## src/rtl/sketch_frame_builder.sv

```systemverilog
// -----------------------------------------------------------------------------
// sketch_frame_builder
//
// Turns debounced keypad presses into a 4x4 pixel drawing. When the drawing is
// submitted, it is offered to the O/X classifier over a valid/ready handshake.
// The drawing is cleared once the classifier accepts it.
//
// Parameters
//   DEBOUNCE_CYC : number of cycles a key code must stay stable before it is
//                  accepted (at least 2)
//   SUB_DEB_CYC  : number of stable cycles required on btn_submit / btn_clear
//
// Ports
//   clk          : system clock
//   rst          : asynchronous reset, active low
//   key_flags    : one-hot key bus (bit0=A, 1=1, 2=2, 3=3, 4=B ... 13=*, 14=0, 15=#)
//   key_valid    : qualifier for key_flags; when low the bus reads as all zero
//   btn_submit   : raw submit button, active high
//   btn_clear    : raw clear button, active high
//   frame_ready  : the classifier accepts the frame this cycle
//   frame        : frame offered to the classifier; stable while frame_valid=1
//   frame_valid  : frame offer; held high until frame_ready=1
//   live_frame   : frame currently being drawn
//   pixel_count  : number of set bits in live_frame
//   busy         : high while a frame is being offered
//
// Build option
//   SKETCH_TOGGLE_EN : when defined, a key press toggles its pixel instead of
//                      only setting it. A drawing toggled back to empty
//                      returns to idle.
// -----------------------------------------------------------------------------
module sketch_frame_builder #(
    parameter int DEBOUNCE_CYC = 500000,
    parameter int SUB_DEB_CYC  = 500000
) (
    input  logic        clk,
    input  logic        rst,
    input  logic [15:0] key_flags,
    input  logic        key_valid,
    input  logic        btn_submit,
    input  logic        btn_clear,
    input  logic        frame_ready,
    output logic [15:0] frame,
    output logic        frame_valid,
    output logic [15:0] live_frame,
    output logic [4:0]  pixel_count,
    output logic        busy
);

    // Counter widths are sized with +1 so that a cycle count of 1 still
    // produces a counter of non-zero width.
    localparam int KCW = $clog2(DEBOUNCE_CYC + 1);
    localparam int BCW = $clog2(SUB_DEB_CYC + 1);
    localparam logic [KCW-1:0] KEY_LAST = KCW'(DEBOUNCE_CYC - 1);
    localparam logic [BCW-1:0] BTN_LAST = BCW'(SUB_DEB_CYC - 1);

    typedef enum logic [1:0] {
        ST_IDLE,
        ST_COLLECT,
        ST_OFFER
    } state_t;

    // -------------------------------------------------------------------------
    // Key sampling and debounce
    // -------------------------------------------------------------------------
    logic [15:0]    raw_code;
    logic [15:0]    low_code;
    logic [15:0]    code_s_reg;
    logic [15:0]    code_d_reg;
    logic [15:0]    key_stable_reg;
    logic [KCW-1:0] key_cnt_reg;
    logic           key_settle;
    logic           key_accept;

    assign raw_code = key_valid ? key_flags : 16'h0000;
    // If several keys are pressed together, keep only the lowest-index bit.
    // x & -x isolates that bit.
    assign low_code = raw_code & (~raw_code + 16'd1);

    // code_d_reg lags code_s_reg by one cycle. A mismatch between the two
    // means that code_s changed on the previous edge, so the stability counter
    // restarts. This extra stage gives the press-to-pixel latency of
    // DEBOUNCE_CYC+1 edges after the first sample.
    always_ff @(posedge clk or negedge rst) begin
        if (!rst) begin
            code_s_reg     <= '0;
            code_d_reg     <= '0;
            key_stable_reg <= '0;
            key_cnt_reg    <= '0;
        end else begin
            code_s_reg <= low_code;
            code_d_reg <= code_s_reg;
            if (code_s_reg != code_d_reg) begin
                key_cnt_reg <= '0;
            end else if (key_cnt_reg != KEY_LAST) begin
                key_cnt_reg <= key_cnt_reg + 1'b1;
            end
            if (key_settle) begin
                key_stable_reg <= code_s_reg;
            end
        end
    end

    assign key_settle = (code_s_reg == code_d_reg) && (key_cnt_reg == KEY_LAST);
    // Only a change of the stable code to a non-zero value counts as a press.
    // A release produces no event, and a held key matches the stable code, so
    // it fires only once.
    assign key_accept = key_settle && (code_s_reg != key_stable_reg) &&
                        (code_s_reg != 16'h0000);

    // -------------------------------------------------------------------------
    // Button debouncers: index 0 = submit, index 1 = clear
    // -------------------------------------------------------------------------
    logic [1:0] btn_raw;
    logic [1:0] btn_rise;
    logic       submit_rise;
    logic       clear_rise;

    assign btn_raw = {btn_clear, btn_submit};

    for (genvar gi = 0; gi < 2; gi++) begin : g_btn
        logic           s_reg;
        logic           d_reg;
        logic           stable_reg;
        logic [BCW-1:0] cnt_reg;
        logic           settle;

        always_ff @(posedge clk or negedge rst) begin
            if (!rst) begin
                s_reg      <= 1'b0;
                d_reg      <= 1'b0;
                stable_reg <= 1'b0;
                cnt_reg    <= '0;
            end else begin
                s_reg <= btn_raw[gi];
                d_reg <= s_reg;
                if (s_reg != d_reg) begin
                    cnt_reg <= '0;
                end else if (cnt_reg != BTN_LAST) begin
                    cnt_reg <= cnt_reg + 1'b1;
                end
                if (settle) begin
                    stable_reg <= s_reg;
                end
            end
        end

        assign settle       = (s_reg == d_reg) && (cnt_reg == BTN_LAST);
        assign btn_rise[gi] = settle && s_reg && !stable_reg;
    end

    assign submit_rise = btn_rise[0];
    assign clear_rise  = btn_rise[1];

    // -------------------------------------------------------------------------
    // Frame FSM
    // -------------------------------------------------------------------------
    state_t      state_reg;
    state_t      state_next;
    logic [15:0] live_reg;
    logic [15:0] live_next;
    logic [15:0] frame_reg;
    logic [15:0] frame_next;
    logic [4:0]  count_reg;
    logic [4:0]  count_next;
    logic [15:0] key_code;
    logic [15:0] upd_frame;

    assign key_code = key_accept ? code_s_reg : 16'h0000;

`ifdef SKETCH_TOGGLE_EN
    assign upd_frame = live_reg ^ key_code;
`else
    assign upd_frame = live_reg | key_code;
`endif

    always_comb begin
        state_next = state_reg;
        live_next  = live_reg;
        frame_next = frame_reg;
        count_next = 5'd0;

        case (state_reg)
            ST_IDLE: begin
                // The drawing is empty here. Submit and clear have no effect.
                if (key_accept) begin
                    live_next = upd_frame;
                    if (upd_frame != 16'h0000) begin
                        state_next = ST_COLLECT;
                    end
                end
            end

            ST_COLLECT: begin
                if (clear_rise) begin
                    // Clear takes priority over a simultaneous submit.
                    live_next  = 16'h0000;
                    state_next = ST_IDLE;
                end else if (submit_rise) begin
                    // The offered frame includes a key accepted on this edge.
                    live_next = upd_frame;
                    if (upd_frame != 16'h0000) begin
                        frame_next = upd_frame;
                        state_next = ST_OFFER;
                    end else begin
                        // Toggle mode can empty the drawing on this edge.
                        // An empty frame is never offered.
                        state_next = ST_IDLE;
                    end
                end else begin
                    live_next = upd_frame;
                    // Only reachable in toggle mode. In set mode the drawing
                    // never becomes empty here.
                    if (upd_frame == 16'h0000) begin
                        state_next = ST_IDLE;
                    end
                end
            end

            ST_OFFER: begin
                // Keys and buttons are ignored here. Presses made while the
                // frame is offered are dropped, not saved for later.
                if (frame_ready) begin
                    live_next  = 16'h0000;
                    state_next = ST_IDLE;
                end
            end

            default: begin
                live_next  = 16'h0000;
                state_next = ST_IDLE;
            end
        endcase

        // Popcount of the next drawing. pixel_count is updated on the same
        // edge as live_frame, so the two always agree.
        for (int i = 0; i < 16; i++) begin
            count_next = count_next + {4'd0, live_next[i]};
        end
    end

    always_ff @(posedge clk or negedge rst) begin
        if (!rst) begin
            state_reg <= ST_IDLE;
            live_reg  <= '0;
            frame_reg <= '0;
            count_reg <= '0;
        end else begin
            state_reg <= state_next;
            live_reg  <= live_next;
            frame_reg <= frame_next;
            count_reg <= count_next;
        end
    end

    // The offer handshake is driven directly from the state register. Reset
    // moves the state to IDLE, so any pending offer is dropped at once.
    assign frame       = frame_reg;
    assign frame_valid = (state_reg == ST_OFFER);
    assign busy        = (state_reg == ST_OFFER);
    assign live_frame  = live_reg;
    assign pixel_count = count_reg;

endmodule

```

## config.mk

```make
export PLATFORM = ihp-sg13g2
export DESIGN_NAME = sketch_frame_builder
export DESIGN_NICKNAME = d
export VERILOG_FILES = /design/src/rtl/sketch_frame_builder.sv
export SDC_FILE = /design/constraint.sdc
export NUM_CORES = 1
export LEC_CHECK = 0
export BUFFER_PORTS_ARGS = -buffer_cell sg13g2_buf_2
export CAP_MARGIN = 5
export CORE_ASPECT_RATIO = 0.8
export CORE_UTILIZATION = 26
export DETAILED_ROUTE_END_ITERATION = 10
export GPL_TIMING_DRIVEN = 1
export MAX_ROUTING_LAYER = Metal4
export PLACE_DENSITY = 0.5
export REMOVE_ABC_BUFFERS = 1
export SLEW_MARGIN = 10
export SYNTH_ARGS = -nofsm -noshare
export SYNTH_HDL_FRONTEND = slang
export SYNTH_SLANG_ARGS = --single-unit
export TNS_END_PERCENT = 100
```

## constraint.sdc

```tcl
create_clock -name clk -period 2.7 [get_ports clk]
set_input_delay 0.135 -clock clk [delete_from_list [all_inputs] [get_ports clk]]
set_output_delay 0.135 -clock clk [all_outputs]
set_load 0.005 [all_outputs]
```

==> flow_summary.ini, run 1 <==
[floorplan]
io_pins = 61
core_region_area_sq_mm = 0.05242
die_height_microns = 241.0
starting_density_of_the_core_pct = 26.30
num_tap_cells = 0
placement_rows = 54
dieArea_sq_mm = 0.07047
die_width_microns = 292.5

[cts]
cts.clk_slew.worst_paths_ns = 0.03
cts_buffers = 49
insertion_delay_ns = 0.37
cts_htree_levels = 5
tritoncts_clock_tree = done
cts_max_path_buffers = 3
numClockSinks = 150
ctsRootBufferMaster = buf_8

[power]
internal_power_mw = 4.870
swShare_pct = 15.52
power.leakage_nw = 2332
switching_power_mw = 0.8951
clock_power_share_pct = 44.3
total_power_mw = 5.768
power_per_cell_area_mw_per_mm2 = 343.7
pwr-share-seq_pct = 53.0
power_frac_comb_pct = 2.7
irDropWorstVdd_mv = 3.856

[logic_synthesis]
netlist.top_cell.by_area = dfrbpq_1
synth-seq-cells = 150
synth_area_per_cell_sq_um = 17.79
yosys_warnings = 1
syn_inst = 775
largest_cells_by_area_after_synthesis = dfrbpq_1 (53%), xnor2_1 (5.8%), nor2_1 (5.1%)
synth-simple-area-share_pct = 19.90
synth.top_cell.area_share_pct = 53.30
dominantRegCellSynth = dfrbpq_1
synth_comb_area_leader = simple AND/OR/NAND/NOR gates
most_repeated_cell_in_the_gate_level_netlist_after_synthesis = dfrbpq_1
synthesized_area_sq_mm = 0.01379
synth-seq-area-share_pct = 53.30
synthMuxAreaShare_pct = 2.895
synthXorXnorAreaFrac_pct = 10.11
yosys.cell_types.count = 39
synth_compound_area_share_pct = 7.721
synth_top_cells_by_count = dfrbpq_1 (150), nor2_1 (97), a21oi_1 (60)

[status]
violations = fanout limit
outcome = finished with violations

[setup_path]
crit_slowest_cell = nor4_2
setup.worst_path.end_class = flip-flop
path_max_fanout = 6
ff2ff_setup_slack_ns = 0.11
reg2reg_depth = 17
crit-reg2reg-capture = pixel_count[3]$_DFF_PN0_
regToRegStartpoint = key_cnt_reg[2]$_DFFE_PN0P_
cp_slowest_stage_delay_ns = 0.24
worst_path_required_ns = 2.96
critical_path_at_ns = 2.85
critPathKind = flip-flop to flip-flop
critical_path.startpoint_type = flip-flop
worst_path_cell_trace = and4_1 -> and2_2 -> nand4_1 -> buf_2 -> buf_2 -> nor4_2 -> o21ai_1 -> a22oi_1 -> xnor2_1 -> xnor2_1 -> buf_2 -> nand2_2 -> mux2_1 -> nand4_1 -> xnor2_1 -> a21oi_2 -> mux2_1

[route]
num_vias = 5852
drt_pass1_iterations = 4
post_drt_via_cell_ratio = 5.941
remaining_drc_errors = 0
antenna_left = 0
overall_routed_net_length_mm = 27.03
drt-initial-drc-count = 242
detail_routed_net_length_per_standard_cell_microns = 27.44

[global_routing]
grtUsageTotal_pct = 7.040
grt_max_degree = 17
grt_pass1_wl_mm = 41.61
global_route.overflow_total = 0
grt_pass1_vias = 6211
antenna_found_initial = 0

[placement]
detailedPlacementHpwl_mm = 20.04
placed_area_sq_mm = 0.01442
place_congestion = 0.5898
place_ws_ns = -0.02794
io_buffers = 60
placed_cells_incl_taps = 870

[timing]
max_freq_ghz = 0.3861
tns_ns = 0
final_min_period_over_clock_period_pct = 95.94
finalSetupViolCount = 0
postLayoutSetupSlackWorst_ns = 0.1097
timing.slew.headroom_pct = 83.82
max_slew.worst_pin.slew_ns = 0.4058
worst_clock_skew_ns = 0.007545
period_needed_ns = 2.590
timing.final.hold_violations = 0
drv_fanout = 1
grt_setup_unrepaired = yes
timing.final.max_slew_violations = 0

[final_layout]
finalNetCount = 999
largest_register_ff_count = 38
final_cell_count_no_fill = 985
areaGrowthSynthToFinish_pct = 21.73
num_antenna_cells = 0
final_area_sq_mm = 0.01678
drive_above_1_share_pct = 17.06

[worst_hold_path]
hold_class = input pin to asynchronous set/reset pin

[job]
max-cap-violations = 0
[metrics by stage]
stage | utilization, % | hold WS [ns]
global placement | 27.50 | 0.2235
floorplan | - | 0.1672
detailed placement | 27.50 | 0.2221
CTS | 31.30 | 0.02272
global route | 32.02 | 0.02001
finish | 32.02 | 0.04120
[power groups by stage]
stage	Clock, mW	Sequential [mW]	Combinational, mW
2_1_floorplan	0	3.08	0.0476
3_3_place_gp	0	3.08	0.124
3_5_place_dp	0	3.08	0.125
4_1_cts	2.59	3.06	0.143
5_1_grt	2.70	3.06	0.170
6_report	2.56	3.06	0.153
[critical path, delay by kind of cell, from the launching register on]
kind | cells | cell delay (ns)
multiplexers | 2 | 0.32
XOR/XNOR | 3 | 0.39
AO/OA/AOI/OAI | 3 | 0.35
AND/OR/NAND/NOR | 6 | 0.87
flip-flops | 1 | 0.19
buffers and inverters | 3 | 0.34
[layer usage]
metal,vias up,wire length [microns],GRT usage (%)
Metal2,2682,13640,11.38
Metal3,50,13050,9.180
Metal5,-,0,-
Metal4,0,335,0
Metal1,3120,-,-
[logic make-up (layout without fill, tap and decap cells)]
logic type	Yosys count	in the layout
compound gates	109	109
simple gates	300	300
flops	150	150
mux	22	22
xor+xnor	96	96
buf+inv	98	308
[timing repair]
action,CTS,global route
hold buffers,25,0
setup buffers,3,28
gates resized for setup,0,33
setup endpoints to repair,1,4
pin swaps,3,32
hold endpoints to repair,18,0
[placed cells by master, fill, tap and decap left out, drive strengths merged]
master	count
a21o	5
or2	7
mux2	22
a21oi	63
dfrbpq	150
nor4	24
nand4	16
buf	231
a22oi	13
a221oi	3
dlygate4sd3	25
nand3	24
and3	7
and4	7
nand2	40
nand2b	14
nor3	22
or4	1
and2	16
nor2b	17
or3	4
nor2	98
xnor2	55
inv	52
o21ai	25
nand3b	3
xor2	41
[area by class of cell]
cell class,instances,area [sq um]
inverters,42,239.5
clock inverters,10,54.43
fillers,3388,35630
multi-input cells,527,5686
flip-flops and latches,150,7363
clock buffers,49,1504
repair buffers,207,1936
[worst max-delay path by stage]
stage                                startpoint                       end  slack (ns)  cells past startpoint
detailed placement      code_s_reg[0]$_DFF_PN0_  pixel_count[3]$_DFF_PN0_       -0.03                     15
floorplan               code_s_reg[9]$_DFF_PN0_  pixel_count[3]$_DFF_PN0_       -0.68                     14
CTS                 key_cnt_reg[17]$_DFFE_PN0P_  pixel_count[3]$_DFF_PN0_        0.01                     16
finish               key_cnt_reg[2]$_DFFE_PN0P_  pixel_count[3]$_DFF_PN0_        0.11                     17
global route           code_s_reg[12]$_DFF_PN0_  pixel_count[3]$_DFF_PN0_       -0.11                     17
global placement        code_s_reg[6]$_DFF_PN0_  pixel_count[3]$_DFF_PN0_      -0.004                     16
Power figures use the tool's default switching activity.
==> run 2: changes to the inputs <==
--- a/config.mk
+++ b/config.mk
@@ -7,13 +7,14 @@
 export LEC_CHECK = 0
 export BUFFER_PORTS_ARGS = -buffer_cell sg13g2_buf_2
 export CAP_MARGIN = 5
+export CELL_PAD_IN_SITES_DETAIL_PLACEMENT = 1
+export CELL_PAD_IN_SITES_GLOBAL_PLACEMENT = 1
 export CORE_ASPECT_RATIO = 0.8
 export CORE_UTILIZATION = 26
 export DETAILED_ROUTE_END_ITERATION = 10
 export GPL_TIMING_DRIVEN = 1
 export MAX_ROUTING_LAYER = Metal4
-export PLACE_DENSITY = 0.5
-export REMOVE_ABC_BUFFERS = 1
+export PLACE_DENSITY = 0.57
 export SLEW_MARGIN = 10
 export SYNTH_ARGS = -nofsm -noshare
 export SYNTH_HDL_FRONTEND = slang
==> flow_summary.ini, run 2 (same netlist as run 1, synthesis figures left out) <==
[setup_path]
crit_slowest_cell = nor4_2
regToRegStartpoint = key_cnt_reg[13]$_DFFE_PN0P_
reg2reg_depth = 32
setup.worst_path.end_class = flip-flop
path_max_fanout = 3
critical_path.startpoint_type = flip-flop
worst-path-stages = 32
setup.worst_path.start = key_cnt_reg[13]$_DFFE_PN0P_
cp_slowest_stage_delay_ns = 0.22
critical-path-top-delay-family = buffers and inverters
crit-reg2reg-capture = key_cnt_reg[5]$_DFFE_PN0P_
worst_path_required_ns = 2.95
critPathBufInv = 26
crit_end = key_cnt_reg[5]$_DFFE_PN0P_
ff2ff_setup_slack_ns = -0.23
critPathKind = flip-flop to flip-flop
worst_path_most_repeated_cell = buf_1
critical_path_at_ns = 3.18

[worst_hold_path]
timing.hold.worst.start = key_flags[4]
hold_class = input pin to flip-flop

[final_layout]
final_cell_count_no_fill = 1021
nFillCells = 3673
areaGrowthSynthToFinish_pct = 23.69
largest_register_ff_count = 38
finalNetCount = 1035
drive_above_1_share_pct = 17.73
num_antenna_cells = 0
commonest_cells_after_routing_fill_and_taps_aside = dfrbpq_1 (141), buf_1 (133), nor2_1 (96), buf_2 (82), a21oi_1 (59)
most_common_cell_after_layout_fill_and_taps_aside = dfrbpq_1

[status]
violations = fanout limit, setup timing
outcome = finished with violations

[timing]
grt_setup_unrepaired = yes
final_min_period_over_clock_period_pct = 108.6
timing.final.max_slew_violations = 0
timing.slew.headroom_pct = 84.30
period_needed_ns = 2.932
finalSetupViolCount = 3
drv_fanout = 1
max_slew.worst_pin.slew_ns = 0.3936
max_freq_ghz = 0.3410
postLayoutSetupSlackWorst_ns = -0.2322
worst_clock_skew_ns = 0.01194
timing.final.hold_violations = 0
tns_ns = -0.4247

[power]
power.leakage_nw = 2227
pwr-share-seq_pct = 53.2
internal_power_mw = 4.870
power_frac_comb_pct = 2.6
clock_power_share_pct = 44.2
irDropWorstVdd_mv = 2.677
switching_power_mw = 0.8827
power_per_cell_area_mw_per_mm2 = 337.5
swShare_pct = 15.34

[cts]
cts_max_path_buffers = 3
cts.clk_slew.worst_paths_ns = 0.03
ctsRootBufferMaster = buf_8
numClockSinks = 150
cts_htree_levels = 5
cts_buffers = 49
insertion_delay_ns = 0.38
tritoncts_clock_tree = done

[route]
overall_routed_net_length_mm = 28.76
antenna_left = 0
remaining_drc_errors = 0
detail_routed_net_length_per_standard_cell_microns = 28.17
num_vias = 6052
post_drt_via_cell_ratio = 5.928
drt-initial-drc-count = 228
drt_pass1_iterations = 4

[global_routing]
grtUsageTotal_pct = 7.328
grt_pass1_vias = 6605
grt_max_degree = 17
grt_pass1_wl_mm = 43.67
antenna_found_initial = 0
global_route.overflow_total = 0

[floorplan]
placement_rows = 54
num_tap_cells = 0
die_height_microns = 241.0
starting_density_of_the_core_pct = 26.30
die_width_microns = 292.5
io_pins = 61
core_region_area_sq_mm = 0.05242
dieArea_sq_mm = 0.07047

[placement]
io_buffers = 60
detailedPlacementHpwl_mm = 21.11
placed_cells_incl_taps = 874
place_congestion = 0.5882

[job]
max-cap-violations = 0

[logic_synthesis]
mappedNetlistNets = 797
[run 2: changes by cell type in the layout (fill, tap and decap cells not counted), sizes merged]
| cell | before | now |
|---|---|---|
| dlygate4sd3 | 25 | 26 |
| buf | 231 | 266 |
[run 2: worst min-delay path, stage by stage]
cell	delay, ns
buf_2	0.06
nor3_1	0.04
and2_1	0.10
[run 2: worst min path at each step]
stage	cells after the start	end
final	3	code_s_reg[5]$_DFF_PN0_
after global routing	1	code_d_reg[8]$_DFF_PN0_
after CTS	3	code_s_reg[5]$_DFF_PN0_
after detailed placement	1	g_btn[1].s_reg$_DFF_PN0_
after global placement	1	g_btn[1].s_reg$_DFF_PN0_
after floorplan	0	g_btn[0].s_reg$_DFF_PN0_
[run 2: per-layer routing]
metal,routed length [microns],global-route usage [%]
Metal3,14670,10.11
Metal5,0,-
Metal4,246,0
Metal2,13850,11.14
[run 2: layout make-up]
class                           count  area [sq um]  area share [%]
Multi-Input combinational cell    527          5719           33.54
Clock inverter                     10         54.43          0.3192
Clock buffer                       49          1504           8.820
Timing Repair Buffer              243          2172           12.74
Sequential cell                   150          7365           43.19
Inverter                           42         239.5           1.404
[run 2: repair_timing]
item / CTS / global route
endpoints found under the hold margin: 18 / 1
setup endpoints to repair: 2 / 4
hold buffers: 25 / 1
pin swaps: 2 / 36
setup buffers: 3 / 61
resized for setup: 1 / 41
[run 2: stage by stage]
| stage | power (mW) | hold WS [ns] | area (sq um) | utilization, % | setup slack [ns] |
|---|---|---|---|---|---|
| 6_report | 5.755 | 0.006166 | 17050 | 32.53 | -0.2322 |
| 3_3_place_gp | 3.207 | 0.2297 | 14440 | 27.56 | -0.01553 |
| 2_1_floorplan | 3.142 | 0.1672 | 13790 | - | 0.2355 |
| 4_1_cts | 5.780 | 0.00007266 | 16440 | 31.36 | 0.01497 |
| 3_5_place_dp | 3.207 | 0.2294 | 14440 | 27.56 | -0.04224 |
| 5_1_grt | 5.920 | 0.007004 | 17050 | 32.53 | -0.4907 |
[run 2: power by group through the flow]
stage	clock network, mW	logic [mW]	registers (mW)
final	2.55	0.150	3.06
after global routing	2.69	0.168	3.06
after CTS	2.58	0.142	3.06
after detailed placement	0	0.125	3.08
after global placement	0	0.125	3.08
after floorplan	0	0.0646	3.08
==> run 3: changes to the inputs <==
--- a/config.mk
+++ b/config.mk
@@ -5,8 +5,9 @@
 export SDC_FILE = /design/constraint.sdc
 export NUM_CORES = 1
 export LEC_CHECK = 0
+export ABC_AREA = 1
 export BUFFER_PORTS_ARGS = -buffer_cell sg13g2_buf_2
-export CAP_MARGIN = 5
+export CAP_MARGIN = 15
 export CELL_PAD_IN_SITES_DETAIL_PLACEMENT = 1
 export CELL_PAD_IN_SITES_GLOBAL_PLACEMENT = 1
 export CORE_ASPECT_RATIO = 0.8
@@ -14,9 +15,9 @@
 export DETAILED_ROUTE_END_ITERATION = 10
 export GPL_TIMING_DRIVEN = 1
 export MAX_ROUTING_LAYER = Metal4
-export PLACE_DENSITY = 0.57
+export PLACE_DENSITY = 0.58
 export SLEW_MARGIN = 10
 export SYNTH_ARGS = -nofsm -noshare
 export SYNTH_HDL_FRONTEND = slang
 export SYNTH_SLANG_ARGS = --single-unit
-export TNS_END_PERCENT = 100
+export TNS_END_PERCENT = 1
==> flow_summary.ini, run 3 <==
[logic_synthesis]
largest_cells_by_area_after_synthesis = dfrbpq_1 (54%), nor2_1 (6.7%), nand2_1 (5.7%)
most_repeated_cell_in_the_gate_level_netlist_after_synthesis = dfrbpq_1
mappedNetlistNets = 904
synth.top_cell.area_share_pct = 54.47
synthesized_area_sq_mm = 0.01349
netlist.top_cell.by_area = dfrbpq_1
dominantRegCellSynth = dfrbpq_1
synth-seq-cells = 150
synth_area_per_cell_sq_um = 15.30
yosys_warnings = 1
synth-seq-area-share_pct = 54.47
yosys.cell_types.count = 29
syn_inst = 882
synth_top_cells_by_count = dfrbpq_1 (150), inv_1 (137), nor2_1 (124)

[setup_path]
path_max_fanout = 6
ff2ff_setup_slack_ns = -0.03
setup.worst_path.start = g_btn[1].cnt_reg[5]$_DFFE_PN0P_
setup.worst_path.end_class = flip-flop
reg2reg_depth = 26
critPathKind = flip-flop to flip-flop
critical_path.startpoint_type = flip-flop
worst_path_required_ns = 2.96
crit-reg2reg-capture = pixel_count[3]$_DFF_PN0_
critical_path_at_ns = 2.98
crit_end = pixel_count[3]$_DFF_PN0_
regToRegStartpoint = g_btn[1].cnt_reg[5]$_DFFE_PN0P_

[floorplan]
dieArea_sq_mm = 0.06916
placement_rows = 53
num_tap_cells = 0
die_height_microns = 238.8
die_width_microns = 289.7
io_pins = 61
starting_density_of_the_core_pct = 26.47
core_region_area_sq_mm = 0.05097

[timing]
grt_setup_unrepaired = yes
postLayoutSetupSlackWorst_ns = -0.02656
max_freq_ghz = 0.3668
timing.final.hold_violations = 0
period_needed_ns = 2.727
final_min_period_over_clock_period_pct = 101.0
finalSetupViolCount = 2
timing.final.max_slew_violations = 0
timing.slew.headroom_pct = 87.00
drv_fanout = 1
max_slew.worst_pin.slew_ns = 0.3258
worst_clock_skew_ns = 0.005727

[route]
route.metal3.wl_mm = 13.50
detail_route.wirelength.metal2_mm = 14.79
antenna_left = 0
drt_pass1_iterations = 6
drt-initial-drc-count = 173
num_vias = 6329
wl_metal4_microns = 95
post_drt_via_cell_ratio = 5.606
overall_routed_net_length_mm = 28.39
top_layer_used = Metal4
remaining_drc_errors = 0
detail_routed_net_length_per_standard_cell_microns = 25.15

[final_layout]
fin_util_pct = 33.28
final_area_sq_mm = 0.01696
drive_above_1_share_pct = 20.02
finalNetCount = 1143
most_common_cell_after_layout_fill_and_taps_aside = inv_1
largest_register_ff_count = 38
num_antenna_cells = 0
areaGrowthSynthToFinish_pct = 25.71
commonest_cells_after_routing_fill_and_taps_aside = inv_1 (139), dfrbpq_1 (131), buf_1 (111), nor2_1 (107), nand2_1 (91)

[cts]
tritoncts_clock_tree = done
ctsRootBufferMaster = buf_8
numClockSinks = 150
cts_buffers = 49
cts_max_path_buffers = 3
cts_htree_levels = 5
cts.clk_slew.worst_paths_ns = 0.03
insertion_delay_ns = 0.37

[job]
max-cap-violations = 0

[placement]
place_ws_ns = -0.05259
detailedPlacementHpwl_mm = 21.34
placed_area_sq_mm = 0.01459
place_congestion = 0.6584
io_buffers = 60

[power]
power_per_cell_area_mw_per_mm2 = 341.3
power.leakage_nw = 2117
irDropWorstVdd_mv = 4.954

[global_routing]
grt_pass1_wl_mm = 44.99
grt_pass1_vias = 7099
global_route.overflow_total = 0
grt_max_degree = 17
grtUsageTotal_pct = 7.539
antenna_found_initial = 0

[status]
outcome = finished with violations
violations = fanout limit, setup timing

[worst_hold_path]
hold_class = input pin to asynchronous set/reset pin
[run 3: layer usage]
| metal | GRT usage (%) | up-vias |
|---|---|---|
| Metal5 | - | - |
| Metal4 | 0 | 0 |
| Metal3 | 9.621 | 25 |
| Metal2 | 12.42 | 2873 |
| Metal1 | - | 3431 |
[run 3: worst min path at each step]
stage / endpoint / cells past startpoint / slack [ns]
final: g_btn[1].cnt_reg[0]$_DFFE_PN0P_ / 1 / 0.03
after global routing: g_btn[1].cnt_reg[0]$_DFFE_PN0P_ / 1 / 0.01
after detailed placement: g_btn[1].d_reg$_DFF_PN0_ / 0 / 0.23
after CTS: g_btn[1].cnt_reg[0]$_DFFE_PN0P_ / 1 / 0.01
after floorplan: g_btn[0].s_reg$_DFF_PN0_ / 0 / 0.17
after global placement: g_btn[1].d_reg$_DFF_PN0_ / 0 / 0.23
[run 3: repair_timing]
item / in CTS / in global routing
setup endpoints to repair: 4 / 13
endpoints found under the hold margin: 18 / 0
gates cloned: 0 / 0
pin swaps: 20 / 34
gates resized for setup: 25 / 48
setup buffers: 10 / 22
hold buffers: 22 / 0
[run 3: critical path, cell delays in order (launching register included)]
cell,delay (ns)
dfrbpq_2,0.19
inv_2,0.03
nand3b_1,0.11
nor3_2,0.13
nand4_1,0.25
nand2_2,0.09
nand2_2,0.13
buf_2,0.13
a21oi_1,0.09
nor2_2,0.09
inv_2,0.04
nand3_1,0.12
nand3_1,0.12
buf_1,0.10
a21oi_2,0.08
xnor2_1,0.13
nand2_1,0.05
nand2_1,0.09
nand2_1,0.08
nand3_1,0.09
nand2_2,0.06
nor2_2,0.04
o21ai_1,0.12
buf_2,0.12
nand2_2,0.05
nand2_2,0.04
nand2_2,0.04
[run 3: final cells by class]
| cell class | count | area [sq um] |
|---|---|---|
| Clock inverter | 10 | 54.43 |
| Multi-Input combinational cell | 566 | 5307 |
| Inverter | 145 | 818.3 |
| Clock buffer | 49 | 1504 |
| Sequential cell | 150 | 7383 |
| Timing Repair Buffer | 209 | 1894 |
| Fill cell | 3659 | 34010 |
[run 3: power by group]
group,switching [mW],internal (mW),total (mW)
clock network,0.792,1.77,2.56
logic,0.103,0.0639,0.167
registers,0.0147,3.05,3.06
[run 3: per-stage QoR]
step	cells	hold WS, ns	setup TNS (ns)	total power, mW
3_5_place_dp	1016	0.2277	-0.09375	3.229
4_1_cts	1107	0.009799	0	5.825
5_1_grt	1129	0.01228	-1.492	5.952
2_1_floorplan	882	0.1672	0	3.150
6_report	1129	0.02662	-0.02859	5.788
3_3_place_gp	1016	0.2265	-0.01140	3.228
[run 3: logic make-up (layout without fill, tap and decap cells)]
kind of cell	after synthesis	after routing	synth area share, %
buffers and inverters	166	413	7.383
muxes	2	2	0.2690
and+or+nand+nor	413	413	25.48
AOI/OAI and AO/OA	103	103	7.234
DFF	150	150	54.47
xor gates and xnor gates	48	48	5.164
